This run uses the IHP SG13G2 PDK with a modified .lib file. The gates' delay, capacitance and power values were changed, so the results differ from those of the original IHP SG13G2. The other PDK files (.lef, .gds, wire RC) are unchanged.

<file path="config.mk">
export PLATFORM = ihp-sg13g2
export DESIGN_NAME = hazard_ctrl
export DESIGN_NICKNAME = d
export VERILOG_FILES = /design/src/rtl/hazard_ctrl.sv
export SDC_FILE = /design/constraint.sdc
export NUM_CORES = 1
export LEC_CHECK = 0
export BUFFER_PORTS_ARGS = -buffer_cell sg13g2_buf_2
export CORE_MARGIN = 17
export CORE_UTILIZATION = 40
export DETAILED_ROUTE_END_ITERATION = 7
export HOLD_SLACK_MARGIN = 0.12
export LIB_FILES = /design/modified/sg13g2_stdcell_typ_1p20V_25C.lib
export PLACE_DENSITY = 0.69
export REMOVE_ABC_BUFFERS = 1
export SYNTH_ARGS = -nofsm -noshare
export SYNTH_HDL_FRONTEND = slang
export SYNTH_SLANG_ARGS = --single-unit
</file>
<file path="constraint.sdc">
create_clock -name clk_i -period 1.1 [get_ports clk_i]
set_clock_uncertainty 0.05 [all_clocks]
set_input_delay 0.11 -clock clk_i [delete_from_list [all_inputs] [get_ports clk_i]]
set_output_delay 0.11 -clock clk_i [all_outputs]
set_load 0.05 [all_outputs]
</file>
<file path="src/rtl/hazard_ctrl.sv">
// Pipeline hazard controller: load-use interlock, branch flush, EX operand
// forwarding and stall sequencing for multi-cycle EX operations with timeout.
module hazard_ctrl #(
  parameter int MC_TIMEOUT = 34
) (
  input  logic        clk_i,
  input  logic        rst_i,
  input  logic [4:0]  rs1_addr_d,
  input  logic [4:0]  rs2_addr_d,
  input  logic        rs1_used_d,
  input  logic        rs2_used_d,
  input  logic [4:0]  rs1_addr_e,
  input  logic [4:0]  rs2_addr_e,
  input  logic [4:0]  reg_dest_addr_e,
  input  logic        wb_sel_e,
  input  logic [2:0]  result_mux_sel_e,
  input  logic [4:0]  reg_dest_addr_m,
  input  logic        wb_sel_m,
  input  logic [4:0]  reg_dest_addr_w,
  input  logic        wb_sel_w,
  input  logic        branch_taken_e,
  input  logic        mc_start_e,
  input  logic        mc_done_e,
  output logic        stall_f,
  output logic        stall_d,
  output logic        stall_e,
  output logic        flush_d,
  output logic        flush_ex,
  output logic [1:0]  fwd_a_sel,
  output logic [1:0]  fwd_b_sel,
  output logic        mc_timeout_o,
  output logic [31:0] stall_cnt_o
);

  localparam int CNT_W = $clog2(MC_TIMEOUT + 1);
  localparam logic [2:0] RES_LOAD = 3'b001;

  typedef enum logic [1:0] {RUN, MC_BUSY, MC_DRAIN} state_t;

  state_t           state;
  logic [CNT_W-1:0] mc_cnt;
  logic             load_use;

  // MEM result is newer than WB, so it wins when both match; x0 never forwards.
  function automatic logic [1:0] fwd_sel(input logic [4:0] src,
                                         input logic       wb_m, input logic [4:0] rd_m,
                                         input logic       wb_w, input logic [4:0] rd_w);
    if (wb_m && (rd_m != 5'd0) && (rd_m == src))
      return 2'b01;
    else if (wb_w && (rd_w != 5'd0) && (rd_w == src))
      return 2'b10;
    else
      return 2'b00;
  endfunction

  always_comb begin
    load_use = wb_sel_e && (result_mux_sel_e == RES_LOAD) && (reg_dest_addr_e != 5'd0) &&
               ((rs1_used_d && (rs1_addr_d == reg_dest_addr_e)) ||
                (rs2_used_d && (rs2_addr_d == reg_dest_addr_e)));
  end

  always_comb begin
    stall_f   = 1'b0;
    stall_d   = 1'b0;
    stall_e   = 1'b0;
    flush_d   = 1'b0;
    flush_ex  = 1'b0;
    fwd_a_sel = 2'b00;
    fwd_b_sel = 2'b00;
    if (!rst_i) begin
      fwd_a_sel = fwd_sel(rs1_addr_e, wb_sel_m, reg_dest_addr_m, wb_sel_w, reg_dest_addr_w);
      fwd_b_sel = fwd_sel(rs2_addr_e, wb_sel_m, reg_dest_addr_m, wb_sel_w, reg_dest_addr_w);
      unique case (state)
        RUN: begin
          // A taken branch squashes the dependent ID instruction, so no interlock is needed.
          if (branch_taken_e) begin
            flush_d  = 1'b1;
            flush_ex = 1'b1;
          end else if (!mc_start_e && load_use) begin
            stall_f  = 1'b1;
            stall_d  = 1'b1;
            flush_ex = 1'b1;
          end
        end
        MC_BUSY: begin
          stall_f = 1'b1;
          stall_d = 1'b1;
          stall_e = 1'b1;
        end
        MC_DRAIN: flush_ex = load_use;
        default: ;
      endcase
    end
  end

  always_ff @(posedge clk_i) begin
    if (rst_i) begin
      state        <= RUN;
      mc_cnt       <= '0;
      mc_timeout_o <= 1'b0;
      stall_cnt_o  <= '0;
    end else begin
      if (stall_f && (stall_cnt_o != 32'hFFFF_FFFF))
        stall_cnt_o <= stall_cnt_o + 32'd1;
      unique case (state)
        RUN: begin
          // A start coinciding with its own done is treated as still outstanding.
          if (!branch_taken_e && mc_start_e)
            state <= MC_BUSY;
        end
        MC_BUSY: begin
          mc_cnt <= mc_cnt + 1'b1;
          if (mc_done_e) begin
            state <= MC_DRAIN;
          end else if (mc_cnt == CNT_W'(MC_TIMEOUT - 1)) begin
            mc_timeout_o <= 1'b1;
            state        <= MC_DRAIN;
          end
        end
        MC_DRAIN: begin
          mc_cnt <= '0;
          state  <= RUN;
        end
        default: state <= RUN;
      endcase
    end
  end

endmodule

</file>
<file path="ihp-sg13g2_excerpts/config.mk">
# From ihp-sg13g2/config.mk (excerpt)
# The design's config.mk overrides what is set with ?=.
export DONT_USE_CELLS += \
sg13g2_lgcp_1 \
sg13g2_sighold \
sg13g2_slgcp_1 \
sg13g2_dfrbp_2
export IO_PLACER_V ?= Metal2
export IO_PLACER_H ?= Metal3
export CORE_MARGIN ?= 17.5
export PLACE_DENSITY ?= 0.65
export MIN_ROUTING_LAYER    ?= Metal2
export MAX_ROUTING_LAYER    ?= Metal5
</file>
<file path="ihp-sg13g2_excerpts/tech.lef">
# From ihp-sg13g2/lef/sg13g2_tech.lef (excerpt)
LAYER Metal2
  TYPE ROUTING ;
  DIRECTION VERTICAL ;
  PITCH 0.48 ;
  WIDTH 0.20 ;
END Metal2
LAYER Metal3
  TYPE ROUTING ;
  DIRECTION HORIZONTAL ;
  PITCH 0.42 ;
  WIDTH 0.20 ;
END Metal3
LAYER Metal4
  TYPE ROUTING ;
  DIRECTION VERTICAL ;
  PITCH 0.48 ;
  WIDTH 0.20 ;
END Metal4
LAYER Metal5
  TYPE ROUTING ;
  DIRECTION HORIZONTAL ;
  PITCH 0.42 ;
  WIDTH 0.20 ;
END Metal5
# From ihp-sg13g2/lef/sg13g2_stdcell.lef (excerpt)
SITE CoreSite
  CLASS CORE ;
  SIZE 0.48 BY 3.78 ;
END CoreSite
</file>
<file path="ihp-sg13g2_excerpts/setRC.tcl">
# From ihp-sg13g2/setRC.tcl (excerpt)
# kohm/um and pF/um, for estimates until the routed wires are extracted.
set_layer_rc -layer Metal2 -resistance 2.53519E-03 -capacitance 1.69121E-04
set_layer_rc -layer Metal3 -resistance 1.54329E-03 -capacitance 1.82832E-04
set_layer_rc -layer Metal4 -resistance 6.31424E-04 -capacitance 1.66454E-04
set_layer_rc -layer Metal5 -resistance 6.84051E-04 -capacitance 8.57431E-05
set_wire_rc -signal -resistance 2.07259E-03 -capacitance 1.73072E-04
set_wire_rc -clock -resistance 2.48603E-03 -capacitance 1.44812E-04
</file>
<file path="ihp-sg13g2_excerpts/modified/cells.lib">
/* modified .lib (not the original values) */
/* Excerpt of the modified library that the flow read. Cells: for some kinds of gate, the type with
   the most instances after synthesis of the first run. It also covers part of the worst setup path
   after synthesis of the first run. Some of that path's arcs have their delay table, with only the
   index points near the path's slews and loads. The other tables are samples, cut to their first
   index points. Other cells, attributes and tables are omitted. */
/* /design/modified/sg13g2_stdcell_typ_1p20V_25C.lib (modified) */
library (sg13g2_stdcell_typ_1p20V_25C) {
  delay_model : table_lookup;
  capacitive_load_unit (1,pf);
  leakage_power_unit : "1pW";
  time_unit : "1ns";
  voltage_unit : "1V";
  nom_voltage : 1.2;
  power_lut_template (POWER_7x7ds1) {
    variable_1 : input_transition_time;
    variable_2 : total_output_net_capacitance;
  }
  lu_table_template (TIMING_DELAY_7x7ds1) {
    variable_1 : input_net_transition;
    variable_2 : total_output_net_capacitance;
  }
  power_lut_template (passive_POWER_7x1ds1) {
    variable_1 : input_transition_time;
  }
  cell (sg13g2_a21oi_1) {
    area : 9.072;
    cell_leakage_power : 125.925;
    pin (Y) {
      direction : "output";
      function : "!((A1*A2)+B1)";
      max_capacitance : 0.3;
      timing () {
        related_pin : "A1";
        timing_sense : negative_unate;
        timing_type : combinational;
        cell_rise (TIMING_DELAY_7x7ds1) {
          index_1 ("0.0186, 0.0966");
          index_2 ("0.001, 0.0234, 0.039");
          values ( \
            "0.0304916, 0.116157, 0.174678", \
            "0.0472211, 0.137255, 0.196052" \
          );
        }
      }
    }
    pin (A1) {
      direction : "input";
      capacitance : 0.002381;
    }
    pin (A2) {
      direction : "input";
      capacitance : 0.0024091;
    }
    pin (B1) {
      direction : "input";
      capacitance : 0.00227385;
    }
  }
  cell (sg13g2_and4_1) {
    area : 14.5152;
    cell_leakage_power : 186.848;
    pin (X) {
      direction : "output";
      function : "(A*B*C*D)";
      max_capacitance : 0.3;
      timing () {
        related_pin : "A";
        timing_sense : positive_unate;
        timing_type : combinational;
        cell_rise (TIMING_DELAY_7x7ds1) {
          index_1 ("0.0186, 0.0966, 0.174");
          index_2 ("0.001, 0.0234, 0.039");
          values ( \
            "0.0648563, 0.11209, 0.138064", \
            "0.0820002, 0.129625, 0.155553", \
            "0.0960022, 0.14415, 0.17025" \
          );
        }
      }
    }
    pin (A) {
      direction : "input";
      capacitance : 0.00258305;
    }
    pin (B) {
      direction : "input";
      capacitance : 0.00272041;
    }
    pin (C) {
      direction : "input";
      capacitance : 0.0027154;
    }
    pin (D) {
      direction : "input";
      capacitance : 0.00272407;
    }
  }
  cell (sg13g2_buf_1) {
    area : 7.2576;
    cell_leakage_power : 178.714;
    pin (X) {
      direction : "output";
      function : "A";
      max_capacitance : 0.3;
      timing () {
        related_pin : "A";
        timing_sense : positive_unate;
        timing_type : combinational;
        cell_rise (TIMING_DELAY_7x7ds1) {
          index_1 ("0.0186, 0.0966, 0.174, 0.3294");
          index_2 ("0.0234, 0.039, 0.0648, 0.108");
          values ( \
            "0.104937, 0.144591, 0.210045, 0.319382", \
            "0.135797, 0.175516, 0.240868, 0.350372", \
            "0.155409, 0.195052, 0.260514, 0.369871", \
            "0.184461, 0.224029, 0.289195, 0.398424" \
          );
        }
      }
    }
    pin (A) {
      direction : "input";
      capacitance : 0.00269343;
    }
  }
  cell (sg13g2_buf_2) {
    area : 9.072;
    pin (X) {
      direction : "output";
      function : "A";
      max_capacitance : 0.6;
      timing () {
        related_pin : "A";
        timing_sense : positive_unate;
        timing_type : combinational;
        cell_rise (TIMING_DELAY_7x7ds1) {
          index_1 ("0.0186, 0.0966, 0.174");
          index_2 ("0.001, 0.0468");
          values ( \
            "0.0510222, 0.114844", \
            "0.0850926, 0.149898", \
            "0.107137, 0.17329" \
          );
        }
        cell_fall (TIMING_DELAY_7x7ds1) {
          index_1 ("0.0186, 0.0966");
          index_2 ("0.001, 0.0468");
          values ( \
            "0.0555534, 0.111537", \
            "0.0885691, 0.145736" \
          );
        }
      }
    }
    pin (A) {
      direction : "input";
      capacitance : 0.00311692;
    }
  }
  cell (sg13g2_dfrbpq_1) {
    area : 48.9888;
    cell_leakage_power : 622.83;
    pin (Q) {
      direction : "output";
      function : "IQ";
      max_capacitance : 0.3;
      timing () {
        related_pin : "CLK";
        timing_sense : non_unate;
        timing_type : rising_edge;
        cell_rise (TIMING_DELAY_7x7ds1) {
          index_1 ("0.0186, 0.0966, 0.174");
          index_2 ("0.001, 0.0234, 0.039");
          values ( \
            "0.078156, 0.110778, 0.132436", \
            "0.0969415, 0.129851, 0.151567", \
            "0.109776, 0.142625, 0.164335" \
          );
        }
      }
    }
    pin (CLK) {
      direction : "input";
      capacitance : 0.00315744;
      internal_power () {
        rise_power (passive_POWER_7x1ds1) {
          index_1 ("0.0186, 0.0966, 0.174");
          values ( \
            "0.00894791, 0.00863501, 0.00865639" \
          );
        }
      }
    }
    pin (D) {
      direction : "input";
      capacitance : 0.00161837;
    }
    pin (RESET_B) {
      direction : "input";
      capacitance : 0.00579879;
    }
    ff (IQ,IQN) {
      clear : "RESET_B'";
      clocked_on : "CLK";
      next_state : "D";
    }
  }
  cell (sg13g2_inv_1) {
    area : 5.4432;
    cell_leakage_power : 114.666;
    pin (Y) {
      direction : "output";
      function : "!(A)";
      max_capacitance : 0.3;
      timing () {
        related_pin : "A";
        timing_sense : negative_unate;
        timing_type : combinational;
        cell_rise (TIMING_DELAY_7x7ds1) {
          index_1 ("0.0186, 0.0966");
          index_2 ("0.001, 0.0234, 0.039");
          values ( \
            "0.0189195, 0.0781051, 0.117886", \
            "0.0366467, 0.117189, 0.158555" \
          );
        }
      }
    }
    pin (A) {
      direction : "input";
      capacitance : 0.0025807;
    }
  }
  cell (sg13g2_mux2_1) {
    area : 18.144;
    cell_leakage_power : 472.971;
    pin (X) {
      direction : "output";
      function : "(!S*A0)+(S*A1)";
      max_capacitance : 0.3;
      timing () {
        related_pin : "A0";
        timing_sense : positive_unate;
        timing_type : combinational;
        cell_rise (TIMING_DELAY_7x7ds1) {
          index_1 ("0.0186, 0.0966, 0.174");
          index_2 ("0.001, 0.0234, 0.039");
          values ( \
            "0.055989, 0.106037, 0.137495", \
            "0.081157, 0.13144, 0.162967", \
            "0.0982836, 0.1492, 0.180828" \
          );
        }
      }
    }
    pin (A0) {
      direction : "input";
      capacitance : 0.00319763;
    }
    pin (A1) {
      direction : "input";
      capacitance : 0.0033173;
    }
    pin (S) {
      direction : "input";
      capacitance : 0.00580786;
    }
  }
  cell (sg13g2_nand3_1) {
    area : 9.072;
    cell_leakage_power : 115.956;
    pin (Y) {
      direction : "output";
      function : "!(A*B*C)";
      max_capacitance : 0.3;
      internal_power () {
        related_pin : "C";
        rise_power (POWER_7x7ds1) {
          index_1 ("0.0186, 0.0966, 0.174");
          index_2 ("0.001, 0.0234");
          values ( \
            "0.00197911, 0.00198914", \
            "0.00180045, 0.00189936", \
            "0.00185085, 0.00185189" \
          );
        }
      }
    }
    pin (A) {
      direction : "input";
      capacitance : 0.00290857;
    }
    pin (B) {
      direction : "input";
      capacitance : 0.00303958;
    }
    pin (C) {
      direction : "input";
      capacitance : 0.00300896;
    }
  }
  cell (sg13g2_nand4_1) {
    area : 10.8864;
    pin (Y) {
      direction : "output";
      function : "!(A*B*C*D)";
      max_capacitance : 0.3;
      timing () {
        related_pin : "A";
        timing_sense : negative_unate;
        timing_type : combinational;
        cell_fall (TIMING_DELAY_7x7ds1) {
          index_1 ("0.0186, 0.0966, 0.174");
          index_2 ("0.001, 0.0234, 0.039");
          values ( \
            "0.0497137, 0.205503, 0.312082", \
            "0.0724569, 0.234466, 0.341445", \
            "0.0884816, 0.263388, 0.37104" \
          );
        }
      }
    }
    pin (A) {
      direction : "input";
      capacitance : 0.00289974;
    }
    pin (B) {
      direction : "input";
      capacitance : 0.00304044;
    }
    pin (C) {
      direction : "input";
      capacitance : 0.00305936;
    }
    pin (D) {
      direction : "input";
      capacitance : 0.00302933;
    }
  }
  cell (sg13g2_nor2_1) {
    area : 7.2576;
    cell_leakage_power : 131.019;
    pin (Y) {
      direction : "output";
      function : "!(A+B)";
      max_capacitance : 0.3;
      timing () {
        related_pin : "B";
        timing_sense : negative_unate;
        timing_type : combinational;
        cell_rise (TIMING_DELAY_7x7ds1) {
          index_1 ("0.0186, 0.0966");
          index_2 ("0.001, 0.0234");
          values ( \
            "0.019494, 0.0923362", \
            "0.0320751, 0.111753" \
          );
        }
      }
    }
    pin (A) {
      direction : "input";
      capacitance : 0.00361841;
    }
    pin (B) {
      direction : "input";
      capacitance : 0.00347368;
    }
  }
  cell (sg13g2_o21ai_1) {
    area : 9.072;
    cell_leakage_power : 129.173;
    pin (Y) {
      direction : "output";
      function : "!((A1+A2)*B1)";
      max_capacitance : 0.3;
      timing () {
        related_pin : "A2";
        timing_sense : negative_unate;
        timing_type : combinational;
        cell_rise (TIMING_DELAY_7x7ds1) {
          index_1 ("0.0186, 0.0966");
          index_2 ("0.001, 0.0234");
          values ( \
            "0.0309964, 0.114673", \
            "0.0465856, 0.133556" \
          );
        }
      }
    }
    pin (A1) {
      direction : "input";
      capacitance : 0.00357384;
    }
    pin (A2) {
      direction : "input";
      capacitance : 0.00354104;
    }
    pin (B1) {
      direction : "input";
      capacitance : 0.00340221;
    }
  }
  cell (sg13g2_or2_1) {
    area : 9.072;
    cell_leakage_power : 216.003;
    pin (X) {
      direction : "output";
      function : "(A+B)";
      max_capacitance : 0.3;
      timing () {
        related_pin : "A";
        timing_sense : positive_unate;
        timing_type : combinational;
        cell_rise (TIMING_DELAY_7x7ds1) {
          index_1 ("0.0186, 0.0966");
          index_2 ("0.001, 0.0234");
          values ( \
            "0.0400204, 0.0868621", \
            "0.0664066, 0.11362" \
          );
        }
      }
    }
    pin (A) {
      direction : "input";
      capacitance : 0.00222187;
    }
    pin (B) {
      direction : "input";
      capacitance : 0.00206741;
    }
  }
  cell (sg13g2_tiehi) {
    area : 7.2576;
    cell_leakage_power : 61.5501;
    pin (L_HI) {
      direction : "output";
      function : "1";
    }
  }
  cell (sg13g2_xor2_1) {
    area : 14.5152;
    cell_leakage_power : 201.451;
    pin (X) {
      direction : "output";
      function : "(A^B)";
      max_capacitance : 0.3;
      timing () {
        related_pin : "A";
        timing_sense : non_unate;
        timing_type : combinational;
        cell_rise (TIMING_DELAY_7x7ds1) {
          index_1 ("0.0186, 0.0966, 0.174");
          index_2 ("0.001, 0.0234");
          values ( \
            "0.0475682, 0.15444", \
            "0.0707451, 0.181251", \
            "0.0849285, 0.20382" \
          );
        }
      }
      internal_power () {
        related_pin : "B";
        rise_power (POWER_7x7ds1) {
          index_1 ("0.0186, 0.0966, 0.174");
          index_2 ("0.001, 0.0234");
          values ( \
            "0.00556616, 0.00523819", \
            "0.0050203, 0.00497681", \
            "0.00489838, 0.00491497" \
          );
        }
      }
    }
    pin (A) {
      direction : "input";
      capacitance : 0.0064347;
    }
    pin (B) {
      direction : "input";
      capacitance : 0.00575188;
    }
  }
}
</file>
Results with the modified .lib:
## Use of the excerpt's cells after synthesis of the first run

Cells by type:

| cell type | count | area of all instances (um^2) |
|---|---|---|
| dfrbpq_1 | 41 | 2008.5 |
| nand3_1 | 35 | 317.5 |
| a21oi_1 | 28 | 254.0 |
| nor2_1 | 27 | 196.0 |
| inv_1 | 23 | 125.2 |
| xor2_1 | 20 | 290.3 |
| nand4_1 | 15 | 163.3 |
| o21ai_1 | 14 | 127.0 |
| mux2_1 | 10 | 181.4 |
| and4_1 | 10 | 145.2 |
| buf_1 | 9 | 65.3 |
| buf_2 | 7 | 63.5 |
| or2_1 | 3 | 27.2 |
| tiehi | 1 | 7.3 |
| other types (16) | 114 | 1237.3 |
| total | 357 | 5209.1 |

## Cell delays on the worst setup path before layout of the first run

Ideal clock, no wire load.

| start of the path | value |
|---|---|
| kind | in2out |
| input arrival | 0.1100 ns |

Arc by arc:

| cell type | timing arc | edges | input slew (ns) | output load (pF) | arc delay (ns) |
|---|---|---|---|---|---|
| buf_2 | A->X | fall->fall | 0.0000 | 0.0343 | 0.0882 |
| nor2_1 | B->Y | fall->rise | 0.0579 | 0.0088 | 0.0524 |
| nand4_1 | A->Y | rise->fall | 0.0527 | 0.0033 | 0.0762 |
| o21ai_1 | A2->Y | fall->rise | 0.0695 | 0.0032 | 0.0495 |
| buf_2 | A->X | rise->rise | 0.0398 | 0.0298 | 0.1006 |
| buf_1 | A->X | rise->rise | 0.0651 | 0.0763 | 0.2575 |
| buf_1 | A->X | rise->rise | 0.2886 | 0.0500 | 0.2442 |

| at the end point | value |
|---|---|
| arrival | 0.9787 ns |
| required time | 0.9400 ns |
| setup slack | -0.0387 ns |

Results with the modified .lib:
==> results of run 1 <==
## final timing paths
check                   from         endpoint  slack [ps]
max                 state[1]          stall_f          90
min          stall_cnt_o[30]  stall_cnt_o[30]         130
max reg2reg         state[1]         state[0]         100
min reg2reg  stall_cnt_o[30]  stall_cnt_o[30]         130
## power breakdown
part           switching [mW]  internal (mW)  total [mW]
combinational           0.165          0.105       0.270
sequential            0.00585           1.64        1.64
clock                   0.393          0.321       0.715
## worst max-delay path: cells and delay by family, from the launching register on
kind | cells | cell delay (ps)
buf+inv | 2 | 230
simple gates | 2 | 150
compound gates | 1 | 150
flops | 1 | 100
## registers in the layout, summed over array words and instances (netlist names)
register,cells
state,2
mc_timeout_o,1
stall_cnt_o,32
mc_cnt,6
## logic make-up (layout without fill, tap and decap cells)
family | count (synthesis) | in the layout | share of synthesized area (%)
and+or+nand+nor | 168 | 168 | 30.7
AOI/OAI and AO/OA | 63 | 63 | 12.4
buffers and inverters | 43 | 178 | 6.10
DFF | 41 | 41 | 38.6
xor gates and xnor gates | 31 | 31 | 8.64
muxes | 10 | 10 | 3.48
other | 1 | 41 | 0.139
## routing by layer
metal   vias to the layer above  GRT usage [%]  wire [um]
Metal1                     1596              -          -
Metal2                     1238           20.6       7160
Metal3                       43           9.61       4160
Metal4                        0              0        239
Metal5                        -              0          0
## cell usage in the layout (no fill, tap or decap), types with 11 or more instances in the layout
cell,Yosys,routed
tiehi,1,41
buf_1,9,32
xnor2_1,11,11
buf_4,2,12
inv_1,23,23
nand4_1,15,15
nor2_1,27,27
nand3_1,35,35
a21o_1,19,19
nor4_1,16,15
nor2b_1,20,20
dfrbpq_1,41,41
xor2_1,20,20
nor3_1,16,16
a21oi_1,28,28
buf_2,7,99
o21ai_1,14,14
## what timing repair did
action                     4_1_cts  5_1_grt
hold endpoints to repair         7        0
resized for setup                0        6
setup endpoints to repair        0       10
setup buffers                    0        5
hold buffers                     9        0
## cell type report
| type | count | area share (%) |
|---|---|---|
| Multi-Input combinational cell | 272 | 42.3 |
| Inverter | 24 | 1.99 |
| Tie cell | 41 | 4.36 |
| Sequential cell | 41 | 29.4 |
| Timing Repair Buffer | 138 | 19.1 |
| Clock buffer | 16 | 2.84 |
==> metrics.cfg, run 1 <==
[cells_and_area]
num-nets-final=575
synthToLayoutAreaGrowth_pct=31.1
fin_util_pct=54.8
n_antenna_cell=0
multiInputGateArea_um2=2890
final_area_um2=6830
regArea_um2=2010
nFillCells=754
drive_above_1_share_pct=22.2
instances_no_fill=532

[die]
rows=29
core_area_um2=12500
die_w_um=148
initial_core_util_pct=41.8
taps=0
num_io_pins=90
die_h_um=148
die_area_um2=21900

[detailed_routing]
avgViaCountPerCell=5.41
drc_errors=0
wire_per_inst_um=21.7
drtAntennaViolNets=0
drt_first_pass_iters=4
routed-via-count=2877
totalWireLength_um=11600
first_iter_violations=151

[synthesis]
synthTopCellsByCount=dfrbpq_1 (41), nand3_1 (35), a21oi_1 (28)
synthTopCellsByArea=dfrbpq_1 (39%), nand3_1 (6.1%), xor2_1 (5.6%)
ys_types=30
yosysTopAreaCell=dfrbpq_1
syn_avg_cell_area_um2=14.6
synth-seq-cells=41
syn_inst=357
synth-seq-area-share_pct=38.6
synth_most_common_cell=dfrbpq_1
synth_area_um2=5210
synth_flop_cell=dfrbpq_1
synth.top_cell.area_share_pct=38.6
ys.warnings.count=1

[pwr]
p_leak_nw=430
ir_drop_mv=4.46
p_per_area_nw_per_um2=385
total_power_mw=2.63

[clock_network]
clock_latency_ps=210
cts_made_buffers=9
cts_tree=built
cts_root_buffer=buf_4
clk_pin_slew_ps=40
clock_path_buffers=2
htreeDepth=3
cts.sinks=41

[outcome]
status=finished, final reports clean

[timing]
tightest_slew_ps=195
fin_setup_tns_ps=0
drv_fanout=0
setup_viol=0
fmax_ghz=0.992
relSlewSlack_pct=92.2
drv_slew=0
rsz0062_at_grt=no
hold_viol=0
timing.final.ws_setup_ps=91.8
period_share_pct=91.7
period_minus_slack_ps=1010
whs_ps=126

[worst_setup_path]
crit_required_ps=940
worstSetupPathType=reg2out
slowest_stage=o21ai_1
reg2regPathDepth=4
critPathLaunchType=flop
critical_path_arrival_ps=850
cp_cell_sequence=nor2_1, nand4_1, o21ai_1, buf_8, buf_4
critPathMaxStageDelay_ps=150
cp_max_fo=8
endpoint_kind=output port

[place]
place_area_um2=6400
place.gp.congestion=0.486
dp_cells=502
portBuffers=89
preCtsSetupSlack_ps=26.0
hpwl_um=9360

[job]
maxCapViolCount=0

[hold_path]
holdPathStages=2
hold_path_class=reg2reg

[global_route]
antenna_found_initial=0
grt_usage_pct=7.23
grt_max_degree=9
grt_overflow=0
grt_pass1_vias=2878
grt_pass1_wl_um=18200

Power figures use the tool's default switching activity.
==> run 2: changes to the inputs <==
--- a/config.mk
+++ b/config.mk
@@ -11,6 +11,7 @@
 export DETAILED_ROUTE_END_ITERATION = 7
 export HOLD_SLACK_MARGIN = 0.12
 export LIB_FILES = /design/modified/sg13g2_stdcell_typ_1p20V_25C.lib
+export MAX_ROUTING_LAYER = Metal4
 export PLACE_DENSITY = 0.69
 export REMOVE_ABC_BUFFERS = 1
 export SYNTH_ARGS = -nofsm -noshare
Results with the modified .lib:
==> run 2 against run 1 <==
  * Clock-buffer cell count stayed put
  * Total power increased by 0.19%
  * Flip-flop and latch count stayed put
  * Global-route usage up 2.8 points
  * Sequential share of layout area stayed put
  * Final area unchanged
  * Register-to-register slack about the same
  * Via count grew 0.21%
  * Sequential power about the same
  * Largest power group unchanged
==> metrics.cfg, run 2 (synthesis gave the netlist of run 1 again) <==
[timing]
period_minus_slack_ps=1010
period_share_pct=91.9
setup_viol=0
relSlewSlack_pct=92.3
drv_slew=0
tightest_slew_ps=193
hold_viol=0
timing.final.ws_setup_ps=89.6
rsz0062_at_grt=no
fmax_ghz=0.990
drv_fanout=0

[die]
die_area_um2=21900
core_area_um2=12500
initial_core_util_pct=41.8
die_w_um=148
taps=0
die_h_um=148
rows=29
num_io_pins=90

[clock_network]
cts_root_buffer=buf_4
cts.sinks=41
clock_latency_ps=220
htreeDepth=3
cts_made_buffers=9
clk_pin_slew_ps=40
clock_path_buffers=2
cts_tree=built

[detailed_routing]
drc_errors=0
totalWireLength_um=11600
wire_per_inst_um=21.8
routed-via-count=2883
drt_first_pass_iters=4
first_iter_violations=137
avgViaCountPerCell=5.42
drtAntennaViolNets=0

[pwr]
total_power_mw=2.63
ir_drop_mv=4.46
p_per_area_nw_per_um2=386
p_leak_nw=430

[cells_and_area]
synthToLayoutAreaGrowth_pct=31.1
nFillCells=754
instances_no_fill=532
layout_commonest_cell=buf_2
largestRegisters=stall_cnt_o x32, mc_cnt x6, state x2
mostFrequentLayoutCells=buf_2 (99), dfrbpq_1 (41), tiehi (41)
final_area_um2=6830
fin_util_pct=54.8
num-nets-final=575
largest_register=stall_cnt_o
drive_above_1_share_pct=22.2
n_antenna_cell=0
largest_reg_flops=32

[place]
hpwl_um=9360
place_area_um2=6400
portBuffers=89
preCtsSetupSlack_ps=26.0
place.gp.congestion=0.601
dp_cells=502

[worst_setup_path]
critPathLaunchType=flop
worstSetupPathType=reg2out
cpLargestDelayFamily=buffers and inverters
crit_buf_inv=2
critical_path_arrival_ps=850
endpoint_kind=output port
critPathMaxStageDelay_ps=150
cp_cell_sequence=nor2_1, nand4_1, o21ai_1, buf_8, buf_4
cp_max_fo=8
crit_required_ps=940
slowest_stage=o21ai_1

[global_route]
busiest_layer=Metal2
antenna_found_initial=0
grt_pass1_vias=2883
grt_util_metal3_pct=9.58
grt_overflow=0
metal4_usage_pct=0
grt_usage_pct=10.0
grt_max_degree=9
use_metal2_pct=20.7
grt_pass1_wl_um=18200

[hold_path]
hold_path_class=reg2reg

[outcome]
status=finished, final reports clean

[job]
maxCapViolCount=0

==> run 2: what timing repair did <==
action | 4_1_cts | 5_1_grt
endpoints found under the setup margin | 0 | 10
hold endpoints to repair | 7 | 0
gates resized for setup | 0 | 6
hold buffers | 9 | 0
setup buffers | 0 | 5
==> run 2: routing by layer <==
| layer | part of all wire (%) | wire (um) |
|---|---|---|
| Metal5 | 0 | 0 |
| Metal4 | 1.7 | 196 |
| Metal3 | 36 | 4140 |
| Metal2 | 63 | 7260 |
==> run 2: tightest hold or removal path: cells and delay by family, from the launching register on <==
kind	cells	cell delay (ps)
flops	1	110
simple gates	1	20
compound gates	1	30
==> run 2: layout make-up <==
cell class	count	area, um^2	area share [%]
inverters	24	136	1.99
clock buffers	16	194	2.84
repair buffers	138	1300	19.1
tie cells	41	298	4.36
flip-flops and latches	41	2010	29.4
multi-input cells	272	2890	42.3
==> run 2: worst paths after layout <==
kind | startpoint | end | slack (ps) | cells past startpoint
max | state[1] | stall_f | 90 | 5
min | stall_cnt_o[30] | stall_cnt_o[30] | 130 | 2
max reg2reg | stall_cnt_o[18] | stall_cnt_o[7] | 100 | 7
min reg2reg | stall_cnt_o[30] | stall_cnt_o[30] | 130 | 2
==> run 2: metrics by stage <==
step	hold slack (ps)	TNS [ps]
global placement	88.4	0
global route	138	0
CTS	125	0
detailed placement	91.7	0
floorplan	86.9	-12090
finish	127	0
==> run 2: report_power, final <==
group | internal (mW) | switching, mW | total [mW]
registers | 1.64 | 0.00587 | 1.64
logic | 0.105 | 0.165 | 0.270
clock network | 0.321 | 0.398 | 0.720
==> run 3: changes to the inputs <==
--- a/config.mk
+++ b/config.mk
@@ -5,6 +5,7 @@
 export SDC_FILE = /design/constraint.sdc
 export NUM_CORES = 1
 export LEC_CHECK = 0
+export ABC_AREA = 1
 export BUFFER_PORTS_ARGS = -buffer_cell sg13g2_buf_2
 export CORE_MARGIN = 17
 export CORE_UTILIZATION = 40
@@ -12,7 +13,7 @@
 export HOLD_SLACK_MARGIN = 0.12
 export LIB_FILES = /design/modified/sg13g2_stdcell_typ_1p20V_25C.lib
 export MAX_ROUTING_LAYER = Metal4
-export PLACE_DENSITY = 0.69
+export PLACE_DENSITY = 0.7
 export REMOVE_ABC_BUFFERS = 1
 export SYNTH_ARGS = -nofsm -noshare
 export SYNTH_HDL_FRONTEND = slang
==> constraint.sdc (replaced) <==
create_clock -name clk_i -period 1.05 [get_ports clk_i]
set_clock_uncertainty 0.05 [all_clocks]
set_input_delay 0.105 -clock clk_i [delete_from_list [all_inputs] [get_ports clk_i]]
set_output_delay 0.105 -clock clk_i [all_outputs]
set_load 0.05 [all_outputs]
Results with the modified .lib:
==> run 3 against run 2 <==
  * The run now ends with setup timing unresolved
  * Critical path depth increased by 15
  * Highest routed layer unchanged
  * Die area decreased by 2.6%
  * Critical path type is now reg2reg
  * Non-clock buffer count increased by 68
  * Critical endpoint is now stall_cnt_o[14]
  * Synthesized cell count increased by 6.7%
  * Setup slack got worse by 500 ps
  * Via count increased by 12%
  * Largest cell class unchanged
  * Area after synthesis decreased by 3.4%
  * Total power increased by 9.0%
==> metrics.cfg, run 3 <==
[outcome]
status=complete, but fails checks
violations=setup timing

[timing]
drv_fanout=0
tightest_slew_ps=178
rsz0062_at_grt=yes
relSlewSlack_pct=92.9
period_share_pct=139
period_minus_slack_ps=1460
fmax_ghz=0.685
timing.final.ws_setup_ps=-410
drv_slew=0
setup_viol=34
hold_viol=0

[worst_setup_path]
endpoint_kind=flop
critPathMaxStageDelay_ps=100
worstSetupPathType=reg2reg
critical_path_arrival_ps=1560
crit_top_cell=nand2_2
crit_required_ps=1150
slowest_stage=dfrbpq_1
cp_max_fo=7
cpLargestDelayFamily=simple AND/OR/NAND/NOR gates
crit_buf_inv=2
critPathLaunchType=flop
cp_cell_sequence=nand2_2, nor4_2, nand2_2, nor4_2, nand2_2, nor4_2, nand2_2, nor4_2, nand2_2, nor3_2, nand2_2, nor3_2, nand2_2, nor3_2, buf_8, nor2_2, buf_2, nor2b_1, nor2_1, nor2_1

[detailed_routing]
drtAntennaViolNets=0
drt_first_pass_iters=4
first_iter_violations=199
avgViaCountPerCell=5.13
totalWireLength_um=13100
wire_per_inst_um=20.7
routed-via-count=3239
drc_errors=0

[place]
place.gp.congestion=0.720
hpwl_um=9420
portBuffers=89
dp_cells=560

[cells_and_area]
largest_reg_flops=32
instances_no_fill=632
layout_commonest_cell=buf_2
largest_register=stall_cnt_o
fin_util_pct=63.2
synthToLayoutAreaGrowth_pct=53.9
n_antenna_cell=0
drive_above_1_share_pct=27.2
num-nets-final=675
largestRegisters=stall_cnt_o x32, mc_cnt x6, state x2
mostFrequentLayoutCells=buf_2 (96), buf_1 (85), nor2_1 (69)
nFillCells=663

[synthesis]
synth_area_um2=5030
synthTopCellsByArea=dfrbpq_1 (40%), nor2_1 (12%), nor3_1 (7.8%)
synth-seq-cells=41
synthTopCellsByCount=nor2_1 (80), inv_1 (52), nor3_1 (43)
synth-seq-area-share_pct=39.9
syn_inst=381
ys_types=28
syn_avg_cell_area_um2=13.2
synth_flop_cell=dfrbpq_1
ys.warnings.count=1
synth_most_common_cell=nor2_1
synth.top_cell.area_share_pct=39.9
yosysTopAreaCell=dfrbpq_1

[job]
maxCapViolCount=0

[clock_network]
clock_path_buffers=2
cts_tree=built
clk_pin_slew_ps=40
cts_root_buffer=buf_4
cts.sinks=41
cts_made_buffers=9
clock_latency_ps=210
htreeDepth=3

[global_route]
grt_pass1_wl_um=19900
antenna_found_initial=0
grt_usage_pct=11.1
grt_max_degree=9
grt_overflow=0
grt_pass1_vias=3296

[pwr]
p_leak_nw=395
p_per_area_nw_per_um2=370
ir_drop_mv=5.37

[hold_path]
hold_path_class=reg2reg

[die]
die_w_um=146
taps=0
initial_core_util_pct=41.1
rows=29
die_area_um2=21400
num_io_pins=90
core_area_um2=12300
die_h_um=146

==> run 3: changes by cell type after synthesis, sizes merged, moves of 11 or more <==
cell   delta
inv      +29
nor3     +30
nor2     +51
nand3    -22
nand2    +20
a21o     -19
nand4    -11
==> run 3: report_power, final <==
part           total [mW]  internal [mW]  switching [mW]
clock network       0.750          0.336           0.413
logic               0.383          0.158           0.225
registers            1.73           1.73         0.00805
total                2.87           2.22           0.646
==> run 3: timing repair <==
item / 4_1_cts / 5_1_grt
cloned: 0 / 0
setup buffers: 38 / 8
hold endpoints to repair: 13 / 0
pin swaps: 9 / 11
resized for setup: 36 / 35
setup endpoints to repair: 34 / 38
hold buffers: 13 / 0
==> run 3: cell type report <==
type | instances | area [um^2] | area share (%)
multi-input combinational | 275 | 2740 | 35.4
timing repair buffer | 206 | 2170 | 28.0
sequential | 41 | 2010 | 26.0
inverter | 53 | 334 | 4.31
tie | 41 | 298 | 3.84
clock buffer | 16 | 194 | 2.51
==> run 3: final timing paths <==
| check | from | end | slack [ps] | cells after the start |
|---|---|---|---|---|
| min | stall_cnt_o[23] | stall_cnt_o[23] | 120 | 2 |
| min reg2reg | stall_cnt_o[23] | stall_cnt_o[23] | 120 | 2 |
| max | stall_cnt_o[1] | stall_cnt_o[14] | -410 | 20 |
| max reg2reg | stall_cnt_o[1] | stall_cnt_o[14] | -410 | 20 |
==> run 3: worst register-to-register path, stage by stage, from the launching register on <==
cell	delay (ps)
dfrbpq_1	100
nand2_2	50
nor4_2	80
nand2_2	60
nor4_2	60
nand2_2	60
nor4_2	80
nand2_2	70
nor4_2	80
nand2_2	60
nor3_2	60
nand2_2	70
nor3_2	60
nand2_2	70
nor3_2	80
buf_8	90
nor2_2	50
buf_2	90
nor2b_1	40
nor2_1	20
nor2_1	30
==> run 3: cells by family after synthesis <==
family          count (synthesis)  synth area share (%)
other cells                     1                 0.144
xor+xnor                       34                  9.81
buf+inv                        64                  7.71
flops                          41                  39.9
compound gates                 36                  6.70
simple gates                  205                  35.7
==> run 3: layer usage <==
metal / up-vias / wire length, um / GRT usage, %
Metal2: 1434 / 7420 / 21.2
Metal1: 1730 / - / -
Metal4: 0 / 389 / 0
Metal5: - / 0 / -
Metal3: 75 / 5260 / 12.0
==> run 3: through the flow <==
stage	cell area, um^2	setup WS [ps]	power, mW	hold WS (ps)	TNS (ps)
global placement	6560	-319	2.07	103	-9270
finish	7750	-410	2.87	118	-11990
detailed placement	6560	-365	2.08	106	-10490
CTS	7510	-318	2.86	121	-9890
global route	7750	-536	2.99	132	-16030
floorplan	5230	-549	1.92	83.3	-16060
